<file path="src/rtl/clk_div_sched.sv">
// Round-robin scheduler for the shared baseband clock divider: grants one requester
// at a time, loads its ratio, confirms div_out toggles, and enforces a guard gap between owners.
module clk_div_sched #(
    parameter int unsigned NREQ    = 2,
    parameter int unsigned RW      = 9,
    parameter int unsigned TIMEOUT = 1023,
    parameter int unsigned GUARD   = 4
) (
    input  logic                 clock,
    input  logic                 reset,
    input  logic [NREQ-1:0]      req,
    input  logic [NREQ*RW-1:0]   req_ratio,
    output logic [NREQ-1:0]      grant,
    output logic                 locked,
    output logic                 err_timeout,
    output logic                 div_enable,
    output logic [RW-1:0]        div_ratio,
    input  logic                 div_out
);

    localparam int unsigned IW         = (NREQ > 1) ? $clog2(NREQ) : 1;
    localparam int unsigned CMAX       = (TIMEOUT > GUARD) ? TIMEOUT : GUARD;
    localparam int unsigned CW         = $clog2(CMAX + 1);
    localparam int unsigned TO_LAST    = (TIMEOUT > 0) ? TIMEOUT - 1 : 0;
    localparam int unsigned GUARD_LAST = (GUARD > 0) ? GUARD - 1 : 0;

    typedef enum logic [2:0] {IDLE, LOAD, START, RUN, STOP} state_t;

    state_t          state;
    logic [IW-1:0]   rr_ptr;
    logic [IW-1:0]   owner;
    logic [CW-1:0]   cnt;
    logic            div_sample;

    logic            win_valid_c;
    logic [IW-1:0]   win_idx_c;
    logic [IW-1:0]   next_ptr_c;
    logic            owner_req_c;
    logic            toggled_c;
    logic            timeout_c;
    logic            go_stop_c;

    // First set request at or above rr_ptr, wrapping; lowest offset is assigned last and wins.
    always_comb begin
        win_valid_c = 1'b0;
        win_idx_c   = '0;
        for (int k = int'(NREQ) - 1; k >= 0; k--) begin
            if (req[(int'(rr_ptr) + k) % int'(NREQ)]) begin
                win_valid_c = 1'b1;
                win_idx_c   = IW'((int'(rr_ptr) + k) % int'(NREQ));
            end
        end
    end

    assign next_ptr_c  = (int'(owner) == int'(NREQ) - 1) ? '0 : owner + IW'(1);
    assign owner_req_c = req[owner];
    assign toggled_c   = (div_out != div_sample);
    assign timeout_c   = (cnt >= CW'(TO_LAST));

    // Owner release beats both lock detection and timeout.
    assign go_stop_c = (((state == START) || (state == RUN)) && !owner_req_c)
                     || ((state == START) && !toggled_c && timeout_c);

    always_ff @(posedge clock) begin
        if (reset) begin
            state       <= IDLE;
            grant       <= '0;
            locked      <= 1'b0;
            err_timeout <= 1'b0;
            div_enable  <= 1'b0;
            div_ratio   <= '0;
            rr_ptr      <= '0;
            owner       <= '0;
            cnt         <= '0;
            div_sample  <= 1'b0;
        end else begin
            err_timeout <= 1'b0;
            unique case (state)
                IDLE: begin
                    div_enable <= 1'b0;
                    if (win_valid_c) begin
                        owner <= win_idx_c;
                        state <= LOAD;
                    end
                end
                LOAD: begin
                    div_ratio  <= req_ratio[int'(owner) * RW +: RW];
                    grant      <= NREQ'(1) << owner;
                    cnt        <= '0;
                    div_sample <= div_out;
                    div_enable <= 1'b1;
                    state      <= START;
                end
                START: begin
                    if (cnt != CW'(CMAX)) cnt <= cnt + CW'(1);
                    if (owner_req_c && toggled_c) begin
                        locked <= 1'b1;
                        state  <= RUN;
                    end else if (owner_req_c && timeout_c) begin
                        err_timeout <= 1'b1;
                    end
                end
                RUN: begin
                end
                STOP: begin
                    if (cnt >= CW'(GUARD_LAST)) state <= IDLE;
                    else                        cnt   <= cnt + CW'(1);
                end
                default: state <= IDLE;
            endcase
            // Leaving an ownership: disable divider, drop grant, advance the pointer, start guard.
            if (go_stop_c) begin
                div_enable <= 1'b0;
                locked     <= 1'b0;
                grant      <= '0;
                rr_ptr     <= next_ptr_c;
                cnt        <= '0;
                state      <= STOP;
            end
        end
    end

endmodule

</file>
<file path="config.mk">
export PLATFORM = asap7
export DESIGN_NAME = clk_div_sched
export DESIGN_NICKNAME = d
export VERILOG_FILES = /design/src/rtl/clk_div_sched.sv
export SDC_FILE = /design/constraint.sdc
export NUM_CORES = 1
export LEC_CHECK = 0
export BUFFER_PORTS_ARGS = -buffer_cell BUFx2_ASAP7_75t_R
export CAP_MARGIN = 15
export CORE_MARGIN = 2.5
export CORE_UTILIZATION = 50
export CORNER = TC
export CTS_CLUSTER_DIAMETER = 25
export CTS_CLUSTER_SIZE = 28
export DETAILED_ROUTE_END_ITERATION = 12
export GPL_TIMING_DRIVEN = 1
export HOLD_SLACK_MARGIN = 15.0
export PLACE_DENSITY = 0.72
export SLEW_MARGIN = 10
export SYNTH_ARGS = -nofsm -noshare
export SYNTH_HDL_FRONTEND = slang
export SYNTH_SLANG_ARGS = --single-unit
</file>
<file path="constraint.sdc">
# times in ps, capacitances in fF
create_clock -name clock -period 339 [get_ports clock]
set_clock_uncertainty 15 [all_clocks]
set_input_delay 67.8 -clock clock [delete_from_list [all_inputs] [get_ports clock]]
set_output_delay 67.8 -clock clock [all_outputs]
set_load 1 [all_outputs]
</file>
<file path="asap7_excerpts/config.mk">
# Excerpt of asap7/config.mk
# A value set with ?= is a default, which the design's own settings replace.
export DONT_USE_CELLS          = *x1p*_ASAP7* *xp*_ASAP7*
export DONT_USE_CELLS          += SDF* ICG*
export IO_PLACER_H             ?= M4
export IO_PLACER_V             ?= M5
export PLACE_DENSITY ?= 0.60
export MIN_ROUTING_LAYER       ?= M2
export MIN_CLK_ROUTING_LAYER   ?= M4
export MAX_ROUTING_LAYER       ?= M7
</file>
<file path="asap7_excerpts/tech.lef">
# Excerpt of asap7/lef/asap7_tech_1x_201209.lef
LAYER M2
  TYPE ROUTING ;
  DIRECTION HORIZONTAL ;
  WIDTH 0.018 ;
  PITCH 0.045 0.036 ;
END M2
LAYER M3
  TYPE ROUTING ;
  DIRECTION VERTICAL ;
  PITCH 0.036 ;
  WIDTH 0.018 ;
END M3
LAYER M4
  TYPE ROUTING ;
  DIRECTION HORIZONTAL ;
  PITCH 0.048 ;
  WIDTH 0.024 ;
END M4
LAYER M5
  TYPE ROUTING ;
  DIRECTION VERTICAL ;
  PITCH 0.048 ;
  WIDTH 0.024 ;
END M5
LAYER M6
  TYPE ROUTING ;
  DIRECTION HORIZONTAL ;
  PITCH 0.064 ;
  WIDTH 0.032 ;
END M6
LAYER M7
  TYPE ROUTING ;
  DIRECTION VERTICAL ;
  PITCH 0.064 ;
  WIDTH 0.032 ;
  TYPE ROUTING ;
  DIRECTION VERTICAL ;
END M7
# Excerpt of asap7/lef/asap7sc7p5t_28_R_1x_220121a.lef
SITE asap7sc7p5t
  CLASS CORE ;
  SIZE 0.054 BY 0.270 ;
END asap7sc7p5t
</file>
<file path="asap7_excerpts/setRC.tcl">
# Excerpt of asap7/setRC.tcl
# kohm/um and fF/um, for estimates until the routed wires are extracted.
set_layer_rc -layer M2 -resistance 4.62311E-02 -capacitance 1.84542E-01
set_layer_rc -layer M3 -resistance 3.63251E-02 -capacitance 1.53955E-01
set_layer_rc -layer M4 -resistance 2.03083E-02 -capacitance 1.89434E-01
set_layer_rc -layer M5 -resistance 1.93005E-02 -capacitance 1.71593E-01
set_layer_rc -layer M6 -resistance 1.18619E-02 -capacitance 1.76146E-01
set_layer_rc -layer M7 -resistance 1.25311E-02 -capacitance 1.47030E-01
set_wire_rc -signal -resistance 3.23151E-02 -capacitance 1.73323E-01
set_wire_rc -clock -resistance 5.13971E-02 -capacitance 1.44549E-01
</file>
<file path="asap7_excerpts/cells.lib">
/* Excerpt of the cell library that the flow read, with its values unchanged. It holds, for a
   selection of cell families, the type with the most total area after synthesis (run 1). Some cells
   of the worst setup path after layout (run 1) are included. Delay tables are given for some arcs
   of that path. Of an arc's conditions, only those that set its delay on the path are kept. Units
   and nominal conditions, the same in each file, are given once. Everything else is left out. */
/* asap7/lib/NLDM/asap7sc7p5t_AO_RVT_TT_nldm_211120.lib.gz */
library (asap7sc7p5t_AO_RVT_TT_nldm_211120) {
  delay_model : table_lookup;
  capacitive_load_unit (1,ff);
  leakage_power_unit : "1pW";
  time_unit : "1ps";
  voltage_unit : "1V";
  nom_temperature : 25;
  nom_voltage : 0.7;
  operating_conditions (PVT_0P7V_25C) {
    process : 1;
    temperature : 25;
    voltage : 0.7;
  }
  lu_table_template (delay_template_7x7_x1) {
    variable_1 : input_net_transition;
    variable_2 : total_output_net_capacitance;
  }
  cell (AO21x1_ASAP7_75t_R) {
    area : 0.08748;
    leakage_power () {
      value : 121.333;
    }
    pin (Y) {
      direction : output;
      function : "(A1 * A2) + (B)";
      max_capacitance : 46.08;
    }
    pin (A1) {
      direction : input;
      capacitance : 0.556025;
    }
    pin (A2) {
      direction : input;
      capacitance : 0.57002;
    }
    pin (B) {
      direction : input;
      capacitance : 0.570737;
    }
  }
  cell (AO21x2_ASAP7_75t_R) {
    area : 0.10206;
    pin (Y) {
      direction : output;
      function : "(A1 * A2) + (B)";
      max_capacitance : 92.16;
      timing () {
        related_pin : "A2";
        timing_sense : positive_unate;
        timing_type : combinational;
        cell_fall (delay_template_7x7_x1) {
          index_1 ("5, 10, 20, 40, 80, 160, 320");
          index_2 ("1.44, 2.88, 5.76, 11.52, 23.04, 46.08, 92.16");
          values ( \
            "23.5354, 26.9824, 32.6931, 42.7599, 61.7633, 99.2473, 173.997", \
            "24.9563, 28.4278, 34.1788, 44.0796, 63.0937, 100.579, 175.328", \
            "28.0026, 31.4617, 37.1796, 47.2686, 66.2733, 103.749, 178.501", \
            "33.9511, 37.398, 43.0959, 53.2107, 72.2346, 109.7, 184.445", \
            "42.598, 46.2892, 52.2381, 62.551, 81.6795, 119.11, 193.843", \
            "54.65, 58.6022, 64.8778, 75.3364, 94.5397, 132.234, 206.941", \
            "71.016, 75.4902, 82.2718, 93.0711, 112.282, 149.605, 224.652" \
          );
        }
      }
    }
    pin (A1) {
      direction : input;
      capacitance : 0.556339;
    }
    pin (A2) {
      direction : input;
      capacitance : 0.5718;
    }
    pin (B) {
      direction : input;
      capacitance : 0.572446;
    }
  }
}
/* asap7/lib/NLDM/asap7sc7p5t_OA_RVT_TT_nldm_211120.lib.gz */
library (asap7sc7p5t_OA_RVT_TT_nldm_211120) {
  lu_table_template (delay_template_7x7_x1) {
    variable_1 : input_net_transition;
    variable_2 : total_output_net_capacitance;
  }
  cell (OA211x2_ASAP7_75t_R) {
    area : 0.11664;
    leakage_power () {
      value : 158.446;
    }
    pin (Y) {
      direction : output;
      function : "(A1 * B * C) + (A2 * B * C)";
      max_capacitance : 92.16;
      timing () {
        related_pin : "B";
        timing_sense : positive_unate;
        timing_type : combinational;
        when : "(A1 * A2 * C)";
        cell_fall (delay_template_7x7_x1) {
          index_1 ("5, 10, 20, 40, 80, 160, 320");
          index_2 ("1.44, 2.88, 5.76, 11.52, 23.04, 46.08, 92.16");
          values ( \
            "35.09, 39.0991, 45.5272, 56.2338, 75.6081, 113.393, 188.486", \
            "36.8354, 40.8781, 47.2683, 57.9714, 77.4708, 115.231, 190.341", \
            "40.1358, 44.159, 50.5925, 61.3056, 80.8182, 118.601, 193.693", \
            "47.7278, 51.6978, 58.1822, 68.9126, 88.4301, 126.244, 201.343", \
            "61.6576, 65.7377, 72.195, 82.9658, 102.491, 140.269, 215.308", \
            "82.877, 87.5061, 94.5731, 105.796, 125.486, 163.275, 238.28", \
            "113.474, 118.779, 126.622, 138.773, 158.961, 196.839, 271.905" \
          );
        }
      }
    }
    pin (A1) {
      direction : input;
      capacitance : 0.488092;
    }
    pin (A2) {
      direction : input;
      capacitance : 0.516908;
    }
    pin (B) {
      direction : input;
      capacitance : 0.393812;
    }
    pin (C) {
      direction : input;
      capacitance : 0.404454;
    }
  }
}
/* asap7/lib/NLDM/asap7sc7p5t_SEQ_RVT_TT_nldm_220123.lib */
library (asap7sc7p5t_SEQ_RVT_TT_nldm_220123) {
  cell (DFFHQNx1_ASAP7_75t_R) {
    area : 0.2916;
    leakage_power () {
      value : 229.737;
    }
    pin (QN) {
      direction : output;
      function : "IQN";
      max_capacitance : 46.08;
    }
    pin (CLK) {
      direction : input;
      capacitance : 0.474736;
    }
    pin (D) {
      direction : input;
      capacitance : 0.558822;
    }
    ff (IQN,IQNN) {
      clocked_on : "CLK";
      next_state : "!D";
    }
  }
}
</file>
Cells and area after synthesis (run 1), for the excerpt's cell types
cells by type
  cell                           number  area of all instances (µm²)
  DFFHQNx1                       30      8.748
  OA211x2                        14      1.633
  AO21x1                         16      1.400
  AO21x2                         1       0.102
  types not in the excerpt (27)  124     11.679
  all cells                      185     23.561

Cell delays on the worst setup path of the routed design (run 1)
Extracted parasitics: loads include the wires, and delays are computed at the effective capacitance, not at the whole load.

start of the path
  kind = register -> register
  clock arrival at the launching flip-flop = 50.3 ps

arc by arc
  cell      timing arc  edges         input wire delay (ps)  input slew (ps)  load capacitance (fF)  arc delay (ps)
  DFFHQNx1  CLK -> QN   rise -> fall  0.0                    29.6             4.67                   74.2
  OR5x1     A -> Y      fall -> fall  0.4                    48.8             3.03                   59.3
  OR5x1     C -> Y      fall -> fall  0.3                    33.6             0.68                   48.5
  AO21x2    A2 -> Y     fall -> fall  0.1                    15.6             5.57                   35.3
  AND2x4    B -> Y      fall -> fall  0.3                    25.9             9.97                   31.6
  OA211x2   B -> Y      fall -> fall  0.6                    25.1             0.69                   40.0

at the end point
  arrival = 340.7 ps
  required time = 371.0 ps
  setup slack = 30.3 ps

==> results of run 1 <==
area by class of cell:
| cell class | count | area, um^2 |
|---|---|---|
| sequential | 30 | 8.75 |
| inverter | 24 | 1.05 |
| tap | 48 | 1.40 |
| fill | 242 | 16.5 |
| clock buffer | 8 | 0.714 |
| timing repair buffer | 41 | 3.05 |
| multi-input combinational | 122 | 12.6 |
through the flow:
stage | total power [mW] | cell area [um^2] | hold WS, ps | worst slack, ps
4_1_cts | 0.337 | 27.6 | 22.7 | 31.0
6_report | 0.336 | 27.6 | 23.2 | 30.3
5_1_grt | 0.348 | 27.6 | 19.8 | 23.7
3_5_place_dp | 0.273 | 26.8 | 52.9 | 34.6
2_1_floorplan | 0.257 | 23.6 | 47.5 | 36.2
3_3_place_gp | 0.271 | 26.8 | 51.5 | 36.5
layout by cell type (no fill, tap or decap), drive strengths merged:
| master | instances |
|---|---|
| AND2 | 15 |
| AND3 | 13 |
| AND4 | 5 |
| AND5 | 2 |
| AO21 | 17 |
| AO211 | 1 |
| AO32 | 1 |
| AOI21 | 3 |
| AOI211 | 1 |
| BUF | 49 |
| DFFHQN | 30 |
| INV | 24 |
| NAND2 | 16 |
| NOR2 | 2 |
| OA21 | 9 |
| OA211 | 14 |
| OAI21 | 7 |
| OR2 | 4 |
| OR3 | 5 |
| OR4 | 1 |
| OR5 | 4 |
| XNOR2 | 1 |
| XOR2 | 1 |
power groups by stage:
stage	sequential, mW	clock (mW)	combinational (mW)
after floorplan	0.143	0	0.114
after global placement	0.147	0	0.124
after detailed placement	0.147	0	0.126
after CTS	0.142	0.0675	0.127
after global routing	0.143	0.0712	0.134
final	0.142	0.0674	0.126
synthesized netlist by cell type, types with 3 or more instances:
cell      instances
AOI21x1           3
AO21x1           16
AND2x2           14
AND3x2            6
OA211x2          14
OAI21x1           7
BUFx6f            3
INVx1            24
NAND2x1          16
AND4x1            5
OR3x1             5
AND3x1            7
BUFx2             5
OR5x1             4
OA21x2            9
DFFHQNx1         30
registers in the layout, indices dropped and copies added (netlist names):
register / count
div_sample: 1
grant: 2
owner: 1
rr_ptr: 1
cnt: 10
state: 3
err_timeout: 1
div_ratio: 9
div_enable: 1
locked: 1
cell families (layout without fill, tap and decap cells):
| kind of cell | Yosys count | after routing |
|---|---|---|
| xor+xnor | 2 | 2 |
| compound gates | 53 | 53 |
| simple gates | 67 | 67 |
| buf+inv | 33 | 73 |
| flops | 30 | 30 |
layer usage:
layer | track usage, % | vias to the layer above
M1 | - | 718
M2 | 7.96 | 883
M3 | 7.52 | 84
M4 | 3.64 | 31
M5 | 1.74 | 0
M6 | 0 | 0
M7 | 0 | -
worst paths after layout:
path / cells after the start / endpoint / slack (ps)
max: 5 / state[1] / 30
min: 3 / state[2] / 23
max reg2reg: 5 / state[1] / 30
min reg2reg: 2 / locked / 52
worst register-to-register path: stages (launching register included):
cell and delay [ps]:
DFFHQNx1 74, OR5x1 60, OR5x1 49, AO21x2 35, AND2x4 32, OA211x2 41
==> results.sh, run 1 <==
export IMPL_postCtsSetupBuffers=0
export IMPL_crit_type="reg2reg"
export IMPL_finalMaxSlewViolations=0
export IMPL_p_leak_nw=24.5
export IMPL_cts_resized_gates=0
export IMPL_wl_m3_um=210
export IMPL_synth_avg_cell_area_um2=0.127
export IMPL_drv_cap=0
export IMPL_cts_tree="built"
export IMPL_drive_above_1_share_pct=46.2
export IMPL_clock_sinks=30
export IMPL_layout_nets=247
export IMPL_vias_per_cell=6.29
export IMPL_cp_startpoint="cnt[4]"
export IMPL_start_kind="register"
export IMPL_hold_viol=0
export IMPL_syn_area_um2=23.6
export IMPL_ys_async_sr_fraction_pct=0
export IMPL_p_int_uw=223
export IMPL_final_cells=273
export IMPL_n_antenna_cell=0
export IMPL_crit_required_ps=371
export IMPL_gp_congestion=0.502
export IMPL_initial_core_util_pct=53.4
export IMPL_synth_area_top_cells="DFFHQNx1, OA211x2, AO21x1"
export IMPL_ctsHoldBuffers=1
export IMPL_drc_errors=0
export IMPL_wl_per_cell_um=1.74
export IMPL_cts_clk_slew_worst_paths_ps=30
export IMPL_cts_buffers=5
export IMPL_drtIter0Drc=29
export IMPL_post_place_cells=264
export IMPL_path_cells="OR5x1, OR5x1, AO21x2, AND2x4, OA211x2"
export IMPL_critPathMaxFanout=14
export IMPL_synth_top_area_share_pct=37.1
export IMPL_synthSimpleGateAreaFrac_pct=27.9
export IMPL_die_area_um2=141
export IMPL_synthAdderAreaFrac_pct=0
export IMPL_seqPwrFrac_pct=42.4
export IMPL_grt_pass1_wl_um=758
export IMPL_wl_m4_um=67
export IMPL_ys_flop_type="DFFHQNx1"
export IMPL_p_comb_share_pct=37.5
export IMPL_crit_slowest_cell="DFFHQNx1"
export IMPL_drtPass1Iterations=4
export IMPL_cpPeakStageDelay_ps=74
export IMPL_cts_htree_levels=2
export IMPL_post_route_min_period_ps=309
export IMPL_syn_num_nets=208
export IMPL_antenna_left=0
export IMPL_outcome="completed"
export IMPL_cts_max_path_buffers=2
export IMPL_crit_path_frequent_cell="OR5x1"
export IMPL_grt_usage_pct=4.22
export IMPL_grt_pass1_vias=1663
export IMPL_die_height_um=11.9
export IMPL_area_growth_pct=17.1
export IMPL_cp_end_kind="register"
export IMPL_yosys_register_bits=30
export IMPL_relSlewSlack_pct=68.8
export IMPL_portBuffers=36
export IMPL_die_width_um=11.9
export IMPL_worstHoldStart="reset"
export IMPL_grt_max_degree=22
export IMPL_core_area_um2=44.1
export IMPL_synth_compound_area_share_pct=24.4
export IMPL_drt_total_wl_um=475
export IMPL_clk_latency_ps=50
export IMPL_post_synth_top_area_cell="DFFHQNx1"
export IMPL_top_layer="M5"
export IMPL_peakVddDrop_uv=2670
export IMPL_tns_ps=0
export IMPL_m2Wirelength_um=168
export IMPL_synth_cells=185
export IMPL_min_period_over_period_pct=91.1
export IMPL_dp_final_hpwl_um=376
export IMPL_cts_root_buf="BUFx2"
export IMPL_synth_comb_area_leader="simple AND/OR/NAND/NOR gates"
export IMPL_worst_pin_slew_ps=99.8
export IMPL_num_rows=24
export IMPL_r2r_start="cnt[4]"
export IMPL_arrival_ps=341
export IMPL_pwr_share_clk_pct=20.1
export IMPL_num_io_pins=37
export IMPL_synth_cell_types=31
export IMPL_sw_frac_of_total_pct=33.6
export IMPL_rsz0062_at_grt="false"
export IMPL_setup_violations_final=0
export IMPL_power_switching_uw=113
export IMPL_gr_total_overflow=0
export IMPL_cp_top_family="simple AND/OR/NAND/NOR gates"
export IMPL_hold_class="in2reg"
export IMPL_yosysSeqAreaShare_pct=37.1
export IMPL_synth_xor_area_share_pct=1.36
export IMPL_utilization_pct=62.6
export IMPL_powerDensity_mw_per_mm2=12200
export IMPL_cp_num_buf_inv=0
export IMPL_num_vias=1716
export IMPL_fmax_ghz=3.24
export IMPL_synth_warnings=1
No activity file was read; power rests on OpenSTA's default activity.
==> inputs of run 2 (changes only) <==
- GPL_ROUTABILITY_DRIVEN: not set -> 0
- PLACE_DENSITY: 0.72 -> 0.74
- clock period: 339 -> 274 ps (I/O delays scaled with it)
==> run 2 against run 1 <==
The run now ends with negative setup slack unresolved. Utilization up 7.6 points. Combinational power grew 52%. Power rose by 35%. Critical path depth up 2. Setup slack worse by 43 ps. Largest cell class unchanged.
==> results.sh, run 2 (synthesis gave the netlist of run 1 again) <==
export IMPL_n_antenna_cell=0
export IMPL_dp_final_hpwl_um=425
export IMPL_fillers=228
export IMPL_num_io_pins=37
export IMPL_largest_register_ffs=10
export IMPL_num_vias=1896
export IMPL_die_area_um2=141
export IMPL_cts_buffers=5
export IMPL_crit_type="reg2reg"
export IMPL_rr_endpoint="cnt[6]"
export IMPL_num_rows=24
export IMPL_die_height_um=11.9
export IMPL_outcome="finished, violations left"
export IMPL_wl_per_cell_um=1.77
export IMPL_cts_max_path_buffers=2
export IMPL_grt_usage_pct=4.76
export IMPL_cts_clk_slew_worst_paths_ps=29
export IMPL_vias_per_cell=6.16
export IMPL_layout_commonest_cell="BUFx2"
export IMPL_drive_above_1_share_pct=53.5
export IMPL_fin_ws_ps=-12.5
export IMPL_peakVddDrop_uv=3220
export IMPL_fmax_ghz=3.49
export IMPL_largest_register="cnt"
export IMPL_rr_worst_depth=7
export IMPL_layout_nets=282
export IMPL_powerDensity_mw_per_mm2=14600
export IMPL_rsz0062_at_grt="true"
export IMPL_portBuffers=36
export IMPL_tns_ps=-132
export IMPL_wl_m3_um=262
export IMPL_busiest_layer="M3"
export IMPL_finalMaxSlewViolations=0
export IMPL_area_growth_pct=31.4
export IMPL_pre_cts_ws_ps=-16.2
export IMPL_min_period_over_period_pct=105
export IMPL_initial_core_util_pct=53.4
export IMPL_antenna_left=0
export IMPL_drtIter0Drc=73
export IMPL_worstHoldStart="div_out"
export IMPL_final_cells=308
export IMPL_m2Wirelength_um=199
export IMPL_top_regs="cnt (10), div_ratio (9), state (3)"
export IMPL_wl_m4_um=53
export IMPL_whs_path_depth=2
export IMPL_clock_sinks=30
export IMPL_grt_util_m2_pct=9.01
export IMPL_grt_pass1_vias=1893
export IMPL_grt_use_m3_pct=9.73
export IMPL_utilization_pct=70.2
export IMPL_drv_cap=0
export IMPL_cts_htree_levels=2
export IMPL_crit_required_ps=297
export IMPL_grt_max_degree=22
export IMPL_cp_end_kind="register"
export IMPL_critPathMaxFanout=13
export IMPL_relSlewSlack_pct=72.0
export IMPL_hold_class="in2reg"
export IMPL_final_cell_mix="BUFx2, BUFx3, DFFHQNx1"
export IMPL_gr_total_overflow=0
export IMPL_regToRegSetupSlack_ps=-12
export IMPL_r2r_start="cnt[4]"
export IMPL_hold_viol=0
export IMPL_clk_latency_ps=51
export IMPL_p_leak_nw=31.1
export IMPL_min_to="div_sample"
export IMPL_grt_pass1_wl_um=855
export IMPL_drtPass1Iterations=4
export IMPL_setup_violations_final=13
export IMPL_fin_worst_hold_slack_ps=21.5
export IMPL_drc_errors=0
export IMPL_drt_total_wl_um=545
export IMPL_start_kind="register"
export IMPL_arrival_ps=309
export IMPL_cts_root_buf="BUFx2"
export IMPL_grtUsagem4_pct=2.78
export IMPL_die_width_um=11.9
export IMPL_worst_pin_slew_ps=89.8
export IMPL_post_place_cells=291
export IMPL_core_area_um2=44.1
export IMPL_post_route_min_period_ps=286
export IMPL_violations="negative setup slack"
export IMPL_cts_tree="built"
-- run 2: cell types whose count changed in the layout (fill, tap and decap cells not counted) --
cell,change
BUFx10,+1
BUFx2,+2
BUFx3,+29
BUFx4f,-1
BUFx6f,+4
-- run 2: layout make-up --
class	instances	area (um^2)	area share, %
sequential	30	8.75	28.3
tap	48	1.40	4.52
clock buffer	8	0.758	2.45
timing repair buffer	76	6.36	20.5
multi-input combinational	122	12.6	40.8
inverter	24	1.05	3.39
-- run 2: layer usage --
layer	up-vias	share of wire, %
M6	0	0
M5	0	5.3
M3	99	48
M7	-	0
M2	979	37
M4	30	9.7
M1	788	-
-- run 2: worst max-delay path, stage by stage, from the launching register on --
cell	delay (ps)
DFFHQNx1	68
AND4x1	37
AND5x2	46
AOI211x1	15
BUFx6f	29
BUFx4f	22
OAI21x1	11
AND3x2	28
-- run 2: stage by stage --
step                      cell area, um^2  power, mW
final                                31.0      0.453
after floorplan                      23.6      0.318
after global routing                 31.0      0.469
after global placement               29.4      0.363
after CTS                            30.7      0.453
after detailed placement             29.4      0.367
-- run 2: repair_timing --
action | CTS | global route
pin swaps | 7 | 6
setup endpoints to repair | 13 | 14
cloned | 0 | 0
setup buffers | 5 | 2
hold buffers | 2 | 0
endpoints found under the hold margin | 1 | 0
resized for setup | 0 | 1
-- run 2: worst max-delay path by stage --
stage / start / end
2_1_floorplan: cnt[1] / cnt[2]
4_1_cts: cnt[1] / cnt[3]
3_5_place_dp: cnt[0] / cnt[6]
3_3_place_gp: cnt[0] / cnt[6]
6_report: cnt[4] / cnt[6]
5_1_grt: cnt[4] / cnt[8]
-- run 2: power breakdown --
part	total, mW	internal (mW)	switching [mW]
Sequential	0.172	0.159	0.0129
Combinational	0.192	0.104	0.0883
Clock	0.0886	0.0439	0.0447
Total	0.453	0.307	0.146
==> inputs of run 3 (changes only) <==
- ABC_AREA: not set -> 1
- PLACE_DENSITY: 0.74 -> 0.73
==> run 3 against run 2 <==
The run now ends clean. Die area rose by 12%. Synthesized cell count rose by 22%. Utilization down 5.2 points. Global-route usage shrank 0.42 points. Setup slack better by 22 ps. Count of clock-buffer cells in the layout unchanged. Cell area grew 15%. Sequential power grew 15%. Clock power increased by 41%. Critical path depth unchanged. Combinational power rose by 69%. Fmax is 8.2% higher. Critical endpoint is now cnt[2].
==> results.sh, run 3 <==
export IMPL_largest_register_ffs=10
export IMPL_cts_root_buf="BUFx2"
export IMPL_post_place_cells=327
export IMPL_start_kind="register"
export IMPL_dp_final_hpwl_um=446
export IMPL_drtIter0Drc=48
export IMPL_critPathMaxFanout=4
export IMPL_layout_nets=310
export IMPL_cts_clk_slew_worst_paths_ps=33
export IMPL_crit_type="reg2reg"
export IMPL_gr_total_overflow=0
export IMPL_area_growth_pct=24.0
export IMPL_multi_input_area_um2=17.2
export IMPL_grt_pass1_wl_um=902
export IMPL_drive_above_1_share_pct=39.6
export IMPL_cp_num_buf_inv=3
export IMPL_cts_buffers=5
export IMPL_n_antenna_cell=0
export IMPL_die_height_um=12.6
export IMPL_peakVddDrop_uv=5440
export IMPL_crit_required_ps=295
export IMPL_utilization_pct=65.0
export IMPL_num_rows=27
export IMPL_fillers=287
export IMPL_synth_cell_types=29
export IMPL_yosys_top_cells_count="INVx1, DFFHQNx1, AOI21x1, NAND2x1, NOR2x1"
export IMPL_yosysSeqAreaShare_pct=30.5
export IMPL_worst_pin_slew_ps=93.8
export IMPL_num_vias=2052
export IMPL_synth_avg_cell_area_um2=0.127
export IMPL_final_cell_mix="BUFx2, INVx1, DFFHQNx1"
export IMPL_arrival_ps=286
export IMPL_die_area_um2=158
export IMPL_initial_core_util_pct=52.4
export IMPL_ys_flop_type="DFFHQNx1"
export IMPL_grt_usage_pct=4.35
export IMPL_regArea_um2=8.78
export IMPL_cts_max_path_buffers=2
export IMPL_synth_area_top_cells="DFFHQNx1, AOI21x1, NAND2x1"
export IMPL_post_synth_top_area_cell="DFFHQNx1"
export IMPL_portBuffers=36
export IMPL_synth_warnings=1
export IMPL_die_width_um=12.6
export IMPL_final_cells=342
export IMPL_fin_ws_ps=9.13
export IMPL_drv_cap=0
export IMPL_top_regs="cnt (10), div_ratio (9), state (3)"
export IMPL_p_leak_nw=33.2
export IMPL_min_period_over_period_pct=96.7
export IMPL_antenna_left=0
export IMPL_relSlewSlack_pct=70.7
export IMPL_path_cells="BUFx6f, AND3x4, INVx2, AOI21x1, BUFx3, OAI21x1, AOI21x1"
export IMPL_p_total_uw=647
export IMPL_grt_pass1_vias=1867
export IMPL_clk_latency_ps=52
export IMPL_layout_commonest_cell="BUFx2"
export IMPL_largest_register="cnt"
export IMPL_fin_worst_hold_slack_ps=19.8
export IMPL_grt_max_degree=16
export IMPL_pre_cts_ws_ps=10.4
export IMPL_drc_errors=0
export IMPL_yosysMostFrequentCell="INVx1"
export IMPL_cp_top_family="flip-flops"
export IMPL_cts_tree="built"
export IMPL_finalMaxSlewViolations=0
export IMPL_clock_sinks=30
export IMPL_core_area_um2=54.7
export IMPL_yosys_register_bits=30
export IMPL_num_io_pins=37
export IMPL_hold_viol=0
export IMPL_post_route_min_period_ps=265
export IMPL_drtPass1Iterations=3
export IMPL_fmax_ghz=3.78
export IMPL_syn_area_um2=28.7
export IMPL_synth_top_area_share_pct=30.5
export IMPL_cts_htree_levels=2
export IMPL_drt_total_wl_um=568
export IMPL_vias_per_cell=6.00
export IMPL_wl_per_cell_um=1.66
export IMPL_rsz0062_at_grt="false"
export IMPL_hold_class="in2reg"
export IMPL_cpPeakStageDelay_ps=78
export IMPL_crit_slowest_cell="DFFHQNx2"
export IMPL_powerDensity_mw_per_mm2=18200
export IMPL_setup_violations_final=0
export IMPL_synth_cells=226
export IMPL_ys_async_sr_fraction_pct=0
export IMPL_syn_num_nets=249
export IMPL_outcome="completed"
export IMPL_cp_end_kind="register"
export IMPL_crit_path_frequent_cell="AOI21x1"
run 3: path summary, 6_finish.rpt:
kind | endpoint | start | slack [ps] | depth (start not counted)
hold reg to reg | locked | locked | 38 | 1
setup reg to reg | cnt[2] | state[1] | 9 | 7
setup / recovery | cnt[2] | state[1] | 9 | 7
hold / removal | div_ratio[2] | req_ratio[2] | 20 | 3
run 3: power breakdown:
part           internal, mW  switching [mW]  total (mW)
Sequential            0.177          0.0207       0.197
Combinational         0.135           0.189       0.324
Clock                0.0764          0.0487       0.125
run 3: layout make-up:
| type | count | area share (%) |
|---|---|---|
| multi-input combinational | 152 | 48.4 |
| tap | 54 | 4.43 |
| timing repair buffer | 62 | 14.4 |
| clock buffer | 8 | 3.16 |
| inverter | 36 | 4.88 |
| sequential | 30 | 24.7 |
run 3: metrics by stage:
step	TNS, ps	area, um^2
floorplan	-134	28.8
global placement	0	33.5
detailed placement	0	33.5
CTS	0	34.8
global route	0	35.6
finish	0	35.6
run 3: timing repair:
item	4_1_cts	5_1_grt
setup buffers	0	1
resized for setup	0	9
hold endpoints to repair	3	1
setup endpoints to repair	0	12
hold buffers	3	1
run 3: cell families (layout without fill, tap and decap cells):
| logic type | after synthesis | count (layout) | synth area share [%] |
|---|---|---|---|
| AOI/OAI and AO/OA | 62 | 62 | 24.9 |
| xor gates and xnor gates | 6 | 6 | 3.36 |
| buffers and inverters | 45 | 106 | 10.6 |
| DFF | 30 | 30 | 30.5 |
| and+or+nand+nor | 83 | 84 | 30.7 |
run 3: layer usage:
metal	vias up	share of wire [%]	routed length, um	global-route usage [%]
M6	0	0	0	0
M3	94	44	248	7.78
M7	-	0	0	0
M2	1075	43	244	10.3
M1	856	-	-	-
M4	27	7.9	45	1.45
M5	0	5.3	30	1.58
run 3: tightest hold or removal path: stages:
cell and delay (ps):
BUFx2 15, AND3x1 15, OA21x2 22
